$ cat config.mk
export PLATFORM = ihp-sg13g2
export DESIGN_NAME = cordic_seq
export DESIGN_NICKNAME = d
export VERILOG_FILES = /design/src/rtl/cordic_pkg.sv /design/src/rtl/cordic_pre_rot.sv /design/src/rtl/cordic_seq.sv
export SDC_FILE = /design/constraint.sdc
export NUM_CORES = 1
export LEC_CHECK = 0
export ABC_CLOCK_PERIOD_IN_PS = 2950
export BUFFER_PORTS_ARGS = -buffer_cell sg13g2_buf_2
export CAP_MARGIN = 20
export CORE_UTILIZATION = 56
export DETAILED_ROUTE_END_ITERATION = 16
export GPL_TIMING_DRIVEN = 1
export PLACE_DENSITY = 0.91
export SYNTH_ARGS = -nofsm -noshare
export SYNTH_HDL_FRONTEND = slang
export SYNTH_SLANG_ARGS = --single-unit
$ cat constraint.sdc
create_clock -name clk -period 2.95 [get_ports clk]
set_input_delay 0.4425 -clock clk [delete_from_list [all_inputs] [get_ports clk]]
set_output_delay 0.4425 -clock clk [all_outputs]
set_load 0.02 [all_outputs]
$ cat src/rtl/cordic_pkg.sv
// cordic_pkg: shared widths, angle constants and sequencer state encoding for the CORDIC block.
package cordic_pkg;
  localparam int ANGLE_W = 19;
  localparam int FRAC_W = 16;
  localparam logic [ANGLE_W-1:0] PI = 19'h3243F;
  localparam logic [ANGLE_W-1:0] HALF_PI = 19'h1921F;
  localparam logic [ANGLE_W-1:0] K_INV = 19'h09B75;
  typedef enum logic [1:0] {IDLE = 2'd0, RUN = 2'd1, DONE = 2'd2} state_t;
endpackage

$ cat src/rtl/cordic_pre_rot.sv
// cordic_pre_rot: combinational quadrant pre-rotation extending convergence to the full +/-pi domain.
// Only built when CORDIC_QUAD_EXT_EN is defined.
`ifdef CORDIC_QUAD_EXT_EN
module cordic_pre_rot
  import cordic_pkg::*;
(
  input  logic               mode,
  input  logic [ANGLE_W-1:0] x_in,
  input  logic [ANGLE_W-1:0] y_in,
  input  logic [ANGLE_W-1:0] z_in,
  output logic [ANGLE_W-1:0] x_o,
  output logic [ANGLE_W-1:0] y_o,
  output logic [ANGLE_W-1:0] z_o
);
  logic z_hi, z_lo, flip;
  always_comb begin
    z_hi = $signed(z_in) > $signed(HALF_PI);
    z_lo = $signed(z_in) < -$signed(HALF_PI);
    flip = mode ? x_in[ANGLE_W-1] : (z_hi | z_lo);
    x_o = flip ? -x_in : x_in;
    y_o = flip ? -y_in : y_in;
    // vectoring picks the pi offset from the sign of y so z stays inside +/-pi
    z_o = !flip ? z_in
        : mode ? (y_in[ANGLE_W-1] ? z_in - PI : z_in + PI)
        : (z_hi ? z_in - PI : z_in + PI);
  end
endmodule
`endif

$ cat src/rtl/cordic_seq.sv
// cordic_seq: iterative CORDIC sequencer, one micro-rotation per clock, driving an external atan LUT.
// CORDIC_QUAD_EXT_EN enables quadrant pre-rotation at load.
module cordic_seq
  import cordic_pkg::*;
#(
  parameter int ITERS = 12
) (
  input  logic               clk,
  input  logic               rst,
  input  logic               start,
  input  logic               mode,
  input  logic [ANGLE_W-1:0] x_in,
  input  logic [ANGLE_W-1:0] y_in,
  input  logic [ANGLE_W-1:0] z_in,
  output logic [3:0]         atan_stage,
  input  logic [ANGLE_W-1:0] atan_val,
  output logic               busy,
  output logic               done,
  output logic [ANGLE_W-1:0] x_out,
  output logic [ANGLE_W-1:0] y_out,
  output logic [ANGLE_W-1:0] z_out
);
  state_t state_q, state_d;
  logic [3:0] i_q, i_d;
  logic mode_q, mode_d;
  logic signed [ANGLE_W-1:0] x_q, x_d, y_q, y_d, z_q, z_d;
  logic signed [ANGLE_W-1:0] x_sh, y_sh, x_n, y_n, z_n;
  logic [ANGLE_W-1:0] ld_x, ld_y, ld_z;
  logic d_pos, last;
`ifdef CORDIC_QUAD_EXT_EN
  cordic_pre_rot u_pre_rot (
    .mode(mode), .x_in(x_in), .y_in(y_in), .z_in(z_in),
    .x_o(ld_x), .y_o(ld_y), .z_o(ld_z)
  );
`else
  assign ld_x = x_in;
  assign ld_y = y_in;
  assign ld_z = z_in;
`endif
  always_comb begin
    d_pos = mode_q ? y_q[ANGLE_W-1] : ~z_q[ANGLE_W-1];
    x_sh = x_q >>> i_q;
    y_sh = y_q >>> i_q;
    x_n = d_pos ? x_q - y_sh : x_q + y_sh;
    y_n = d_pos ? y_q + x_sh : y_q - x_sh;
    z_n = d_pos ? z_q - atan_val : z_q + atan_val;
    last = i_q == 4'(ITERS - 1);
    state_d = state_q;
    i_d = i_q;
    mode_d = mode_q;
    x_d = x_q;
    y_d = y_q;
    z_d = z_q;
    case (state_q)
      IDLE: if (start) begin
        state_d = RUN;
        i_d = 4'd0;
        mode_d = mode;
        x_d = ld_x;
        y_d = ld_y;
        z_d = ld_z;
      end
      RUN: begin
        // counter wraps to 0 on the last step so atan_stage reads 0 outside RUN
        state_d = last ? DONE : RUN;
        i_d = last ? 4'd0 : i_q + 4'd1;
        x_d = x_n;
        y_d = y_n;
        z_d = z_n;
      end
      default: state_d = IDLE;
    endcase
  end
  always_ff @(posedge clk or posedge rst) begin
    if (rst) begin
      state_q <= IDLE;
      i_q <= '0;
      mode_q <= 1'b0;
      x_q <= '0;
      y_q <= '0;
      z_q <= '0;
    end else begin
      state_q <= state_d;
      i_q <= i_d;
      mode_q <= mode_d;
      x_q <= x_d;
      y_q <= y_d;
      z_q <= z_d;
    end
  end
  assign atan_stage = i_q;
  assign busy = state_q != IDLE;
  assign done = state_q == DONE;
  assign x_out = x_q;
  assign y_out = y_q;
  assign z_out = z_q;
endmodule

Word-level counts from Yosys, hierarchy flattened
Cells that the tools add are included.
{"block": "totals", "ff_bits": 64, "out_inout_bits": 63}
{"block": "classes", "eq_ne": 4, "shift": 2, "n_mux": 16, "reduce_logical": 5, "bitwise_logic": 1, "add_sub_neg": 7}
{"op": "2-to-1 mux 19 bit", "n": 6}
{"op": "one-hot mux 19 bit (2 select lines)", "n": 3}
{"op": "adder 19 bit", "n": 3}
{"op": "subtractor 19 bit", "n": 3}
{"op": ">>> shifter 19 x 4 -> 19 bit", "n": 2}
{"op": "2-to-1 mux 4 bit", "n": 2}
{"op": "one-hot mux 4 bit (2 select lines)", "n": 1}
{"op": "adder 4 x 1 -> 4 bit (second input constant)", "n": 1}
{"op": "== test 4 bit (second input constant)", "n": 1}
{"op": "2-to-1 mux 2 bit", "n": 2}
{"op": "one-hot mux 2 bit (2 select lines)", "n": 1}
{"op": "AND reduction 2 bit", "n": 2}
{"op": "nonzero test 2 bit", "n": 2}
{"op": "== test 2 x 1 -> 1 bit (second input constant)", "n": 1}
{"op": "== test 2 bit (second input constant)", "n": 1}
{"op": "logical NOT 2 bit", "n": 1}
{"op": "!= test 2 bit (second input constant)", "n": 1}
{"op": "2-to-1 mux 1 bit", "n": 1}
{"op": "inverter 1 bit", "n": 1}

Depth between registers and ports, before layout
Gate-level depths: netlist (run 1).
{"block": "logic_depth", "depth_word": 4, "depth_mapped": 26}

Worst setup path after synthesis (run 1)
OpenSTA, ideal clock, no wires.
{"block": "synth_timing", "path_type": "reg2reg", "start": "register i_q[0] (netlist: atan_stage[0])", "end": "register x_q[18] (netlist: x_out[18])", "path_stages_with_launch": 25, "n_path_buf": 7, "setup_slack_ps": -238, "period_less_slack_ps": 3188, "t_required_ps": 2824, "t_arrival_ps": 3062, "path_cell_list": "dfrbpq_1 > buf_8 > buf_16 > buf_4 > mux4_1 > mux4_1 > buf_1 > nand2b_1 > buf_1 > nor3_1 > a21oi_1 > xor2_1 > buf_2 > a221oi_1 > nand2b_1 > o21ai_1 > o21ai_1 > a221oi_1 > or4_1 > and4_1 > buf_2 > a22oi_1 > nor3_1 > xnor2_1 > o21ai_1"}
{"block": "synth_via", "elab_chain_len": 4, "word_cells_on_any_way": 5}
{"element": "from (decl)", "line_no": "cordic_seq.sv:24", "rtl": "logic [3:0] i_q, i_d;"}
{"element": "from (signal assigned)", "line_no": "cordic_seq.sv:84", "rtl": "i_q <= i_d;"}
{"element": ">>> shifter 19 x 4 -> 19 bit (*)", "line_no": "cordic_seq.sv:43", "rtl": "y_sh = y_q >>> i_q;"}
{"element": "adder 19 bit / subtractor 19 bit (equally long branches)", "line_no": "cordic_seq.sv:44", "rtl": "x_n = d_pos ? x_q - y_sh : x_q + y_sh;"}
{"element": "2-to-1 mux 19 bit (*)", "line_no": "cordic_seq.sv:44"}
{"element": "one-hot mux 19 bit (2 select lines) (*)", "line_no": "cordic_seq.sv:54", "rtl": "case (state_q)"}
{"element": "to (signal assigned)", "line_no": "cordic_seq.sv:79", "rtl": "x_q <= '0;"}
{"element": "to (signal assigned)", "line_no": "cordic_seq.sv:86", "rtl": "x_q <= x_d;"}
{"element": "to (decl)", "line_no": "cordic_seq.sv:26", "rtl": "logic signed [ANGLE_W-1:0] x_q, x_d, y_q, y_d, z_q, z_d;"}
Mark *: on every way between the ends. The rest lies on a longest branch, timed or not.
A chain may end at the register's enable or synchronous reset.

Worst setup path after layout (run 1)
{"block": "layout_timing", "start": "register i_q[0] (netlist: atan_stage[0])", "end": "register y_q[17] (netlist: y_out[17])"}
{"block": "layout_via", "elab_chain_len": 4, "word_cells_on_any_way": 5}
{"element": ">>> shifter 19 x 4 -> 19 bit (*)", "line_no": "cordic_seq.sv:42", "rtl": "x_sh = x_q >>> i_q;"}
{"element": "subtractor 19 bit / adder 19 bit (equally long branches)", "line_no": "cordic_seq.sv:45", "rtl": "y_n = d_pos ? y_q + x_sh : y_q - x_sh;"}
{"element": "2-to-1 mux 19 bit (*)", "line_no": "cordic_seq.sv:45"}
{"element": "one-hot mux 19 bit (2 select lines) (*)", "line_no": "cordic_seq.sv:54"}
{"element": "to (signal assigned)", "line_no": "cordic_seq.sv:87", "rtl": "y_q <= y_d;"}
{"element": "to (decl)", "line_no": "cordic_seq.sv:26"}
Marks and branches as above.

==> out/metrics.yaml, run 1 <==
post_drt_wl_per_cell_microns: 38.7
cpPeakStageDelay_ns: 0.29
dr_total_vias: 16600
yosysWarnings: 1
cts_tree: "done"
setup_viol: 40
fmaxAchievable_mhz: 249
post-route-period-util_pct: 136
grt_pass1_wl_microns: 103000
cts_hold_buf: 0
syn_inst: 1462
io_buffers: 142
synth-seq-cells: 64
hp-class: "in -> reg"
insertion_delay_ns: 0.31
synth_seq_area_share_pct: 17.3
arrival_ns: 4.19
cts_root_buf: "buf_8"
drv_fanout: 1
drt-total-wl_microns: 79300
layout-drive-gt1-share_pct: 19.3
status: "complete, but fails checks"
synth_fp_nets: 1542
num_antenna_cells: 0
dp_hpwl_microns: 43700
nets: 2131
routabilityCongestion: 0.563
avgSynthCellArea_sq_um: 12.4
fin_area_sq_um: 24200
numClockSinks: 64
drc: 0
placed_area_sq_um: 21400
drt_first_pass_iters: 7
path_buf_inv: 8
rsz0062_at_grt: "yes"
worstMarginPinSlew_ns: 0.466
track_usage_pct: 19.5
finClkSkew_ns: 0.00780
finalHoldViolCount: 0
path_class: "reg -> reg"
dp_cells: 1867
crit_top_cell: "buf_2"
cts_buffers: 17
cts.clk_slew.worst_paths_ns: 0.03
die_height_microns: 215
yosysUniqueCellTypes: 38
endpoint_kind: "flip-flop"
antenna_found_initial: 0
die-area_sq_um: 46300
core_area_sq_um: 31900
worstPathRequired_ns: 3.12
slowest_stage: "a221oi_1"
finish.utilization_pct: 75.8
cts_buffer_depth: 2
drtIter0Drc: 2474
min_period_ns: 4.02
htree_levels: 4
final_cells: 2049
grt-ovfl-total: 0
relSlewSlack_pct: 81.4
first_global_vias: 13900
fp-row-count: 47
ios: 143
die_x_microns: 215
crit_fanout: 8
setup_ws_ns: -1.07
maxSlewViolCount: 0
ant_nets: 0
vias_per_cell: 8.12
well_tap_count: 0
start_util_pct: 56.9
grt_max_degree: 17
area.growth.synth_to_final_pct: 33.1
violations: "max-fanout violations, negative setup slack"
syn-cell-area_sq_um: 18200
cap_violations: 0
hold_ws_ns: 0.328
path_delay_family: "compound AO/OA/AOI/OAI gates"
worst_setup_path_start_kind: "flip-flop"
## cell usage in the layout (no fill, tap or decap), drive strengths merged, types with 10 or more instances in the layout
cell,instances
a21oi,101
nor3,48
or2,27
dfrbpq,64
nor2b,15
buf,781
xor2,33
o21ai,145
or3,10
mux2,50
nand4,14
inv,87
and2,53
and3,11
a21o,33
xnor2,60
nor2,145
mux4,50
a221oi,55
nand2,138
nand2b,27
nor4,18
nand3,43
a22oi,29
## cell families (layout without fill, tap and decap cells)
kind of cell    after synthesis  in the layout  share of synthesized area, %
xor+xnor                     93             93                          7.43
simple gates                561            561                          26.7
compound gates              363            363                          20.8
mux                         100            100                          15.5
flops                        64             64                          17.3
buf+inv                     281            868                          12.4
## what timing repair did
action,in CTS,in global routing
gates resized for setup,85,78
setup buffers,133,76
endpoints found under the setup margin,26,37
pin swaps,88,89
gates cloned,0,0
## cells in the mapped netlist, drive strengths merged
cell	count	area, sq um
xor2	33	479
nor2	145	1060
buf	194	1770
o21ai	145	1320
xnor2	60	871
a22oi	29	315
and4	2	29.0
nor4	18	229
a21oi	101	922
or3	10	127
nand2b	27	245
nand2	138	1010
a221oi	55	798
a21o	33	419
inv	87	474
nor3	48	464
mux2	50	907
and2	53	481
mux4	50	1910
or4	5	72.6
and3	11	140
or2	27	245
nand3	43	390
nand3b	5	63.5
dfrbpq	64	3140
nor2b	15	140
nand4	14	152
## registers in the layout, indices dropped and copies added, names as in the netlist
name and count:
x_out 19, atan_stage 4, z_out 19, y_out 19
mode_q 1, state_q 2
## tightest hold or removal path, cell delays in order
cell      delay [ns]
buf_2           0.06
nor2_1          0.06
a221oi_1        0.04
## worst paths after layout
check                                               start               endpoint  slack, ns  depth (start not counted)
worst max-delay path            atan_stage[0]$_DFFE_PP0P_  y_out[17]$_DFFE_PP0P_      -1.07                         26
worst min-delay path                             y_in[12]  y_out[12]$_DFFE_PP0P_       0.33                          3
worst max register to register  atan_stage[0]$_DFFE_PP0P_  y_out[17]$_DFFE_PP0P_      -1.07                         26
worst min register to register      z_out[15]$_DFFE_PP0P_  z_out[15]$_DFFE_PP0P_       0.33                          2
max in group asynchronous                             rst  x_out[15]$_DFFE_PP0P_       1.60                          5
min in group asynchronous                             rst  z_out[10]$_DFFE_PP0P_       0.50                          2
## per-layer routing
| metal | wire [microns] | global-route usage (%) |
|---|---|---|
| Metal5 | 1250 | 0 |
| Metal4 | 22600 | 8.91 |
| Metal3 | 27000 | 25.0 |
| Metal2 | 28400 | 47.5 |
## stage by stage
| stage | setup slack, ns | setup TNS (ns) |
|---|---|---|
| final | -1.07 | -17.79 |
| after global routing | -1.12 | -21.22 |
| after CTS | -0.357 | -2.90 |
| after detailed placement | -0.549 | -6.64 |
| after global placement | -0.277 | -2.30 |
| after floorplan | -0.121 | -0.724 |
## layout make-up
type | instances | area [sq um]
Timing Repair Buffer | 764 | 6570
Fill cell | 1212 | 7720
Inverter | 87 | 479
Multi-Input combinational cell | 1117 | 13200
Sequential cell | 64 | 3140
Clock buffer | 17 | 749
Power of run 1 is left out: the tool's default activity adds up to more than one toggle a clock period on the data nets, which glitch-free logic cannot reach.
==> run 2: changes to the inputs <==
--- a/config.mk
+++ b/config.mk
@@ -12,5 +12,5 @@
 export DETAILED_ROUTE_END_ITERATION = 16
 export GPL_TIMING_DRIVEN = 1
-export PLACE_DENSITY = 0.91
+export PLACE_DENSITY = 0.76
 export SYNTH_ARGS = -nofsm -noshare
 export SYNTH_HDL_FRONTEND = slang
==> constraint.sdc (replaced) <==
create_clock -name clk -period 2.95 [get_ports clk]
set_input_delay 0.295 -clock clk [delete_from_list [all_inputs] [get_ports clk]]
set_output_delay 0.295 -clock clk [all_outputs]
set_load 0.02 [all_outputs]
==> run 2 against run 1 <==
Net effect:
- final cell count grew 0.44%
- worst setup slack gained 0.27 ns
- sequential share of layout area grew 0.060 points
- the flow still finishes with violations (max-fanout violations, negative setup slack)
- core utilization down 0.35 points
==> out/metrics.yaml, run 2 (synthesized netlist as in run 1, its figures left out) <==
well_tap_count: 0  # unchanged
htree_levels: 4  # unchanged
core_area_sq_um: 31900  # unchanged
path_class: "reg -> reg"
drt_first_pass_iters: 5  # -2
cap_violations: 0  # unchanged
antenna_found_initial: 0  # unchanged
cts_hold_buf: 0  # unchanged
io_buffers: 142  # unchanged
nets: 2140  # +0.42%
cts_root_buf: "buf_8"
violations: "max-fanout violations, negative setup slack"
fp-row-count: 47  # unchanged
die-area_sq_um: 46300  # unchanged
num_antenna_cells: 0  # unchanged
status: "complete, but fails checks"
hp-class: "in -> reg"
setup_ws_ns: -0.805  # +0.265 ns
cts_buffer_depth: 2  # unchanged
drc: 0  # unchanged
tns_ns: -10.80  # +6.99 ns
min_period_ns: 3.75  # -0.265 ns
dp_hpwl_microns: 40900  # -6.5%
arrival_ns: 3.92  # -0.27 ns
dr_total_vias: 14100  # -15%
track_usage_pct: 14.9  # -4.6 points
vias_per_cell: 6.84  # -16%
cpPeakStageDelay_ns: 0.28  # about the same
worstMarginPinSlew_ns: 0.564  # +0.0980 ns
numClockSinks: 64  # unchanged
grt-ovfl-total: 0  # unchanged
post-route-period-util_pct: 127  # -9.0 points
rsz0062_at_grt: "yes"
start_util_pct: 56.9  # unchanged
die_height_microns: 215  # unchanged
grt_pass1_wl_microns: 80700  # -21%
crit_top_cell: "buf_1"
area.growth.synth_to_final_pct: 32.5
drt-total-wl_microns: 61300  # -23%
first_global_vias: 12100  # -14%
drtIter0Drc: 1495  # -40%
endpoint_kind: "flip-flop"
die_x_microns: 215  # unchanged
post_drt_wl_per_cell_microns: 29.8  # -23%
cts.clk_slew.worst_paths_ns: 0.03  # about the same
routabilityCongestion: 0.558  # -0.89%
grt_max_degree: 17  # unchanged
most-common-layout-cells: "501 x buf_1, 233 x buf_2, 145 x o21ai_1"
final.fill_count: 1387  # +14%
slowest_stage: "mux4_1"
insertion_delay_ns: 0.31  # about the same
layout-drive-gt1-share_pct: 17.5  # -1.8 points
fmaxAchievable_mhz: 266  # +7.1%
dpl_worst_slack_ns: -0.465  # +0.0839 ns
cts_tree: "done"
final_common_cell: "buf_1"
maxSlewViolCount: 0  # unchanged
worstPathRequired_ns: 3.12  # about the same
drv_fanout: 1  # unchanged
ios: 143  # unchanged
worst_setup_path_start_kind: "flip-flop"
cts_buffers: 17  # unchanged
crit_fanout: 5  # -3
ant_nets: 0  # unchanged
relSlewSlack_pct: 77.5  # -3.9 points
setup_viol: 26  # -35%
finalHoldViolCount: 0  # unchanged
finClkSkew_ns: 0.0112  # +0.00338 ns
[run 2: cell count changes in the layout (fill, tap and decap cells not counted), sizes merged]
cell | before | now
buf | 781 | 790
[run 2: cell type report]
class	count	area [sq um]	area share (%)
multi-input cells	1117	13100	54.3
inverters	87	475	1.98
flip-flops and latches	64	3140	13.1
repair buffers	773	6640	27.6
clock buffers	17	749	3.11
[run 2: routing by layer]
metal	wire length, microns	vias to the layer above	track usage [%]
Metal1	-	6337	-
Metal2	26400	6315	37.2
Metal3	24100	1346	22.2
Metal4	10400	87	1.92
Metal5	329	-	0
[run 2: final timing paths]
kind | slack, ns | endpoint | cells past startpoint | from
hold / removal | 0.17 | y_out[17]$_DFFE_PP0P_ | 3 | y_in[17]
setup reg to reg | -0.80 | x_out[1]$_DFFE_PP0P_ | 37 | atan_stage[1]$_DFFE_PP0P_
min in group asynchronous | 0.31 | z_out[3]$_DFFE_PP0P_ | 2 | rst
max in group asynchronous | 1.82 | y_out[0]$_DFFE_PP0P_ | 5 | rst
setup / recovery | -0.80 | x_out[1]$_DFFE_PP0P_ | 37 | atan_stage[1]$_DFFE_PP0P_
hold reg to reg | 0.34 | z_out[15]$_DFFE_PP0P_ | 2 | z_out[15]$_DFFE_PP0P_
[run 2: worst max-delay path, delay by kind of cell, from the launching register on]
family                 cells  cell delay [ns]
flip-flops                 1             0.22
AO/OA/AOI/OAI              2             0.17
AND/OR/NAND/NOR            5             0.58
buffers and inverters     28             2.21
multiplexers               2             0.45
[run 2: what timing repair did]
item	CTS	global route
setup buffers	72	110
endpoints found under the hold margin	0	0
pin swaps	52	107
gates resized for setup	35	84
setup endpoints to repair	23	29
[run 2: through the flow]
| step | std cells | hold slack [ns] | area [sq um] | util (%) |
|---|---|---|---|---|
| 2_1_floorplan | 1462 | 0.307 | 18300 | - |
| 3_3_place_gp | 1870 | 0.312 | 21500 | 67.3 |
| 3_5_place_dp | 1870 | 0.323 | 21500 | 67.3 |
| 4_1_cts | 1959 | 0.148 | 22900 | 71.9 |
| 5_1_grt | 2058 | 0.156 | 24100 | 75.4 |
| 6_report | 2058 | 0.172 | 24100 | 75.4 |
Power of run 2 is left out for the same reason.
==> run 3: changes to the inputs <==
==> constraint.sdc (replaced) <==
create_clock -name clk -period 2.95 [get_ports clk]
set_input_delay 0.7375 -clock clk [delete_from_list [all_inputs] [get_ports clk]]
set_output_delay 0.7375 -clock clk [all_outputs]
set_load 0.02 [all_outputs]
==> run 3 against run 2 <==
Net effect:
- the run still ends with max-fanout violations, negative setup slack unresolved
- clock-buffer cell count unchanged
- routed wire length is 12% lower
- final cell count is 1.4% lower
- first-iteration DRC count is 39% lower
- hold slack gained 0.16 ns
- critical path depth decreased by 11
- global-route usage is 0.15 points higher
- clock skew rose by 0.0048 ns
- design area shrank 1.1%
- register-to-register slack improved by 0.32 ns
- highest routed layer unchanged
==> out/metrics.yaml, run 3 (synthesized netlist as in run 1, its figures left out) <==
cap_violations: 0  # unchanged
ant_nets: 0  # unchanged
io_buffers: 142  # unchanged
relSlewSlack_pct: 79.8  # +2.2 points
most-common-layout-cells: "488 x buf_1, 220 x buf_2, 145 x o21ai_1"
dp_hpwl_microns: 41700  # +2.0%
grt-ovfl-total: 0  # unchanged
crit_fanout: 6  # +1
wl_metal4_microns: 6190  # -41%
track_usage_pct: 15.0  # +0.15 points
vias_per_cell: 6.52  # -4.7%
slowest_stage: "dfrbpq_2"
post-route-period-util_pct: 116  # -11 points
numClockSinks: 64  # unchanged
finalHoldViolCount: 0  # unchanged
cts_root_buf: "buf_8"
insertion_delay_ns: 0.31  # about the same
tns_ns: -5.17  # +5.63 ns
worstPathRequired_ns: 3.11  # about the same
maxSlewViolCount: 0  # unchanged
dpl_worst_slack_ns: -0.493  # -0.0282 ns
metal3_length_microns: 22400  # -7.2%
htree_levels: 4  # unchanged
antenna_found_initial: 0  # unchanged
seq_area_sq_um: 3140  # unchanged
die_x_microns: 215  # unchanged
grt_pass1_wl_microns: 81800  # +1.4%
num_antenna_cells: 0  # unchanged
grt_max_degree: 17  # unchanged
final.fill_count: 1473  # +6.2%
die_height_microns: 215  # unchanged
start_util_pct: 56.9  # unchanged
cpPeakStageDelay_ns: 0.20  # -0.08 ns
worstMarginPinSlew_ns: 0.507  # -0.0561 ns
status: "complete, but fails checks"
min_period_ns: 3.43  # -0.325 ns
fmaxAchievable_mhz: 292  # +9.5%
hp-class: "reg -> reg"
cts_buffers: 17  # unchanged
cts_hold_buf: 0  # unchanged
post_drt_wl_per_cell_microns: 26.6  # -11%
setup_viol: 21  # -19%
drc: 0  # unchanged
finClkSkew_ns: 0.0160  # +0.00481 ns
core_area_sq_um: 31900  # unchanged
violations: "max-fanout violations, negative setup slack"
cts_buffer_depth: 2  # unchanged
layout-drive-gt1-share_pct: 17.8  # +0.29 points
ios: 143  # unchanged
drtIter0Drc: 915  # -39%
multiInputGateArea_sq_um: 13200  # +0.76%
endpoint_kind: "flip-flop"
drt_first_pass_iters: 5  # unchanged
well_tap_count: 0  # unchanged
routabilityCongestion: 0.553  # -0.88%
rsz0062_at_grt: "yes"
wl_metal2_microns: 25400  # -3.9%
cts.clk_slew.worst_paths_ns: 0.03  # about the same
top_layer: "Metal5"
worst_setup_path_start_kind: "flip-flop"
drv_fanout: 1  # unchanged
path_class: "reg -> reg"
final_common_cell: "buf_1"
nets: 2112  # -1.3%
cts_tree: "done"
dr_total_vias: 13200  # -6.0%
crit_top_cell: "a221oi_1"
setup_ws_ns: -0.480  # +0.325 ns
fp-row-count: 47  # unchanged
area.growth.synth_to_final_pct: 31.1
first_global_vias: 12300  # +2.3%
drt-total-wl_microns: 54000  # -12%
die-area_sq_um: 46300  # unchanged
arrival_ns: 3.59  # -0.33 ns
==> run 3: changes by cell type in the layout (fill, tap and decap cells not counted), moves of 3 or more <==
cell / change
nor2_1: -5
nand2_1: -6
buf_4: +6
nand2_2: +6
nor3_2: +3
nor2_2: +5
nor3_1: -3
buf_1: -13
buf_2: -13
buf_8: -6
a21oi_2: +4
a21oi_1: -4
==> run 3: area by class of cell <==
type                            count  share of cell area [%]
Multi-Input combinational cell   1117                    55.3
Timing Repair Buffer              745                    26.4
Inverter                           87                    1.99
Sequential cell                    64                    13.2
Clock buffer                       17                    3.15
==> run 3: worst paths after layout <==
kind                                      startpoint                         to  slack (ns)  cells after the start
max                        atan_stage[1]$_DFFE_PP0P_      y_out[17]$_DFFE_PP0P_       -0.48                     26
min                            z_out[15]$_DFFE_PP0P_      z_out[15]$_DFFE_PP0P_        0.33                      2
max reg2reg                atan_stage[1]$_DFFE_PP0P_      y_out[17]$_DFFE_PP0P_       -0.48                     26
min reg2reg                    z_out[15]$_DFFE_PP0P_      z_out[15]$_DFFE_PP0P_        0.33                      2
max in group asynchronous                        rst  atan_stage[3]$_DFFE_PP0P_        1.49                      4
min in group asynchronous                        rst       z_out[2]$_DFFE_PP0P_        0.87                      2
==> run 3: stage by stage <==
stage          instances  instance area, sq um  hold slack, ns  utilization, %
2_1_floorplan       1462                 18400           0.307               -
3_3_place_gp        1930                 21900           0.312            68.8
3_5_place_dp        1930                 21900           0.323            68.8
4_1_cts             2018                 23500           0.331            73.7
5_1_grt             2030                 23800           0.358            74.6
6_report            2030                 23800           0.333            74.6
==> run 3: layer usage <==
| metal | vias up | GRT usage, % |
|---|---|---|
| Metal4 | 6 | 1.61 |
| Metal3 | 943 | 22.5 |
| Metal1 | 6300 | - |
| Metal2 | 5989 | 37.6 |
| Metal5 | - | 0.0765 |
==> run 3: critical path: cells and delay by family, from the launching register on <==
family	cells	cell delay (ns)
DFF	1	0.20
muxes	2	0.29
buffers and inverters	8	0.97
AOI/OAI and AO/OA	9	1.19
and+or+nand+nor	7	0.62
==> run 3: what timing repair did <==
action                                 in CTS  in global routing
gates resized for setup                    59                 45
setup buffers                              73                 33
pin swaps                                  65                 82
setup endpoints to repair                  24                 28
endpoints found under the hold margin       0                  0
Power of run 3 is left out for the same reason.
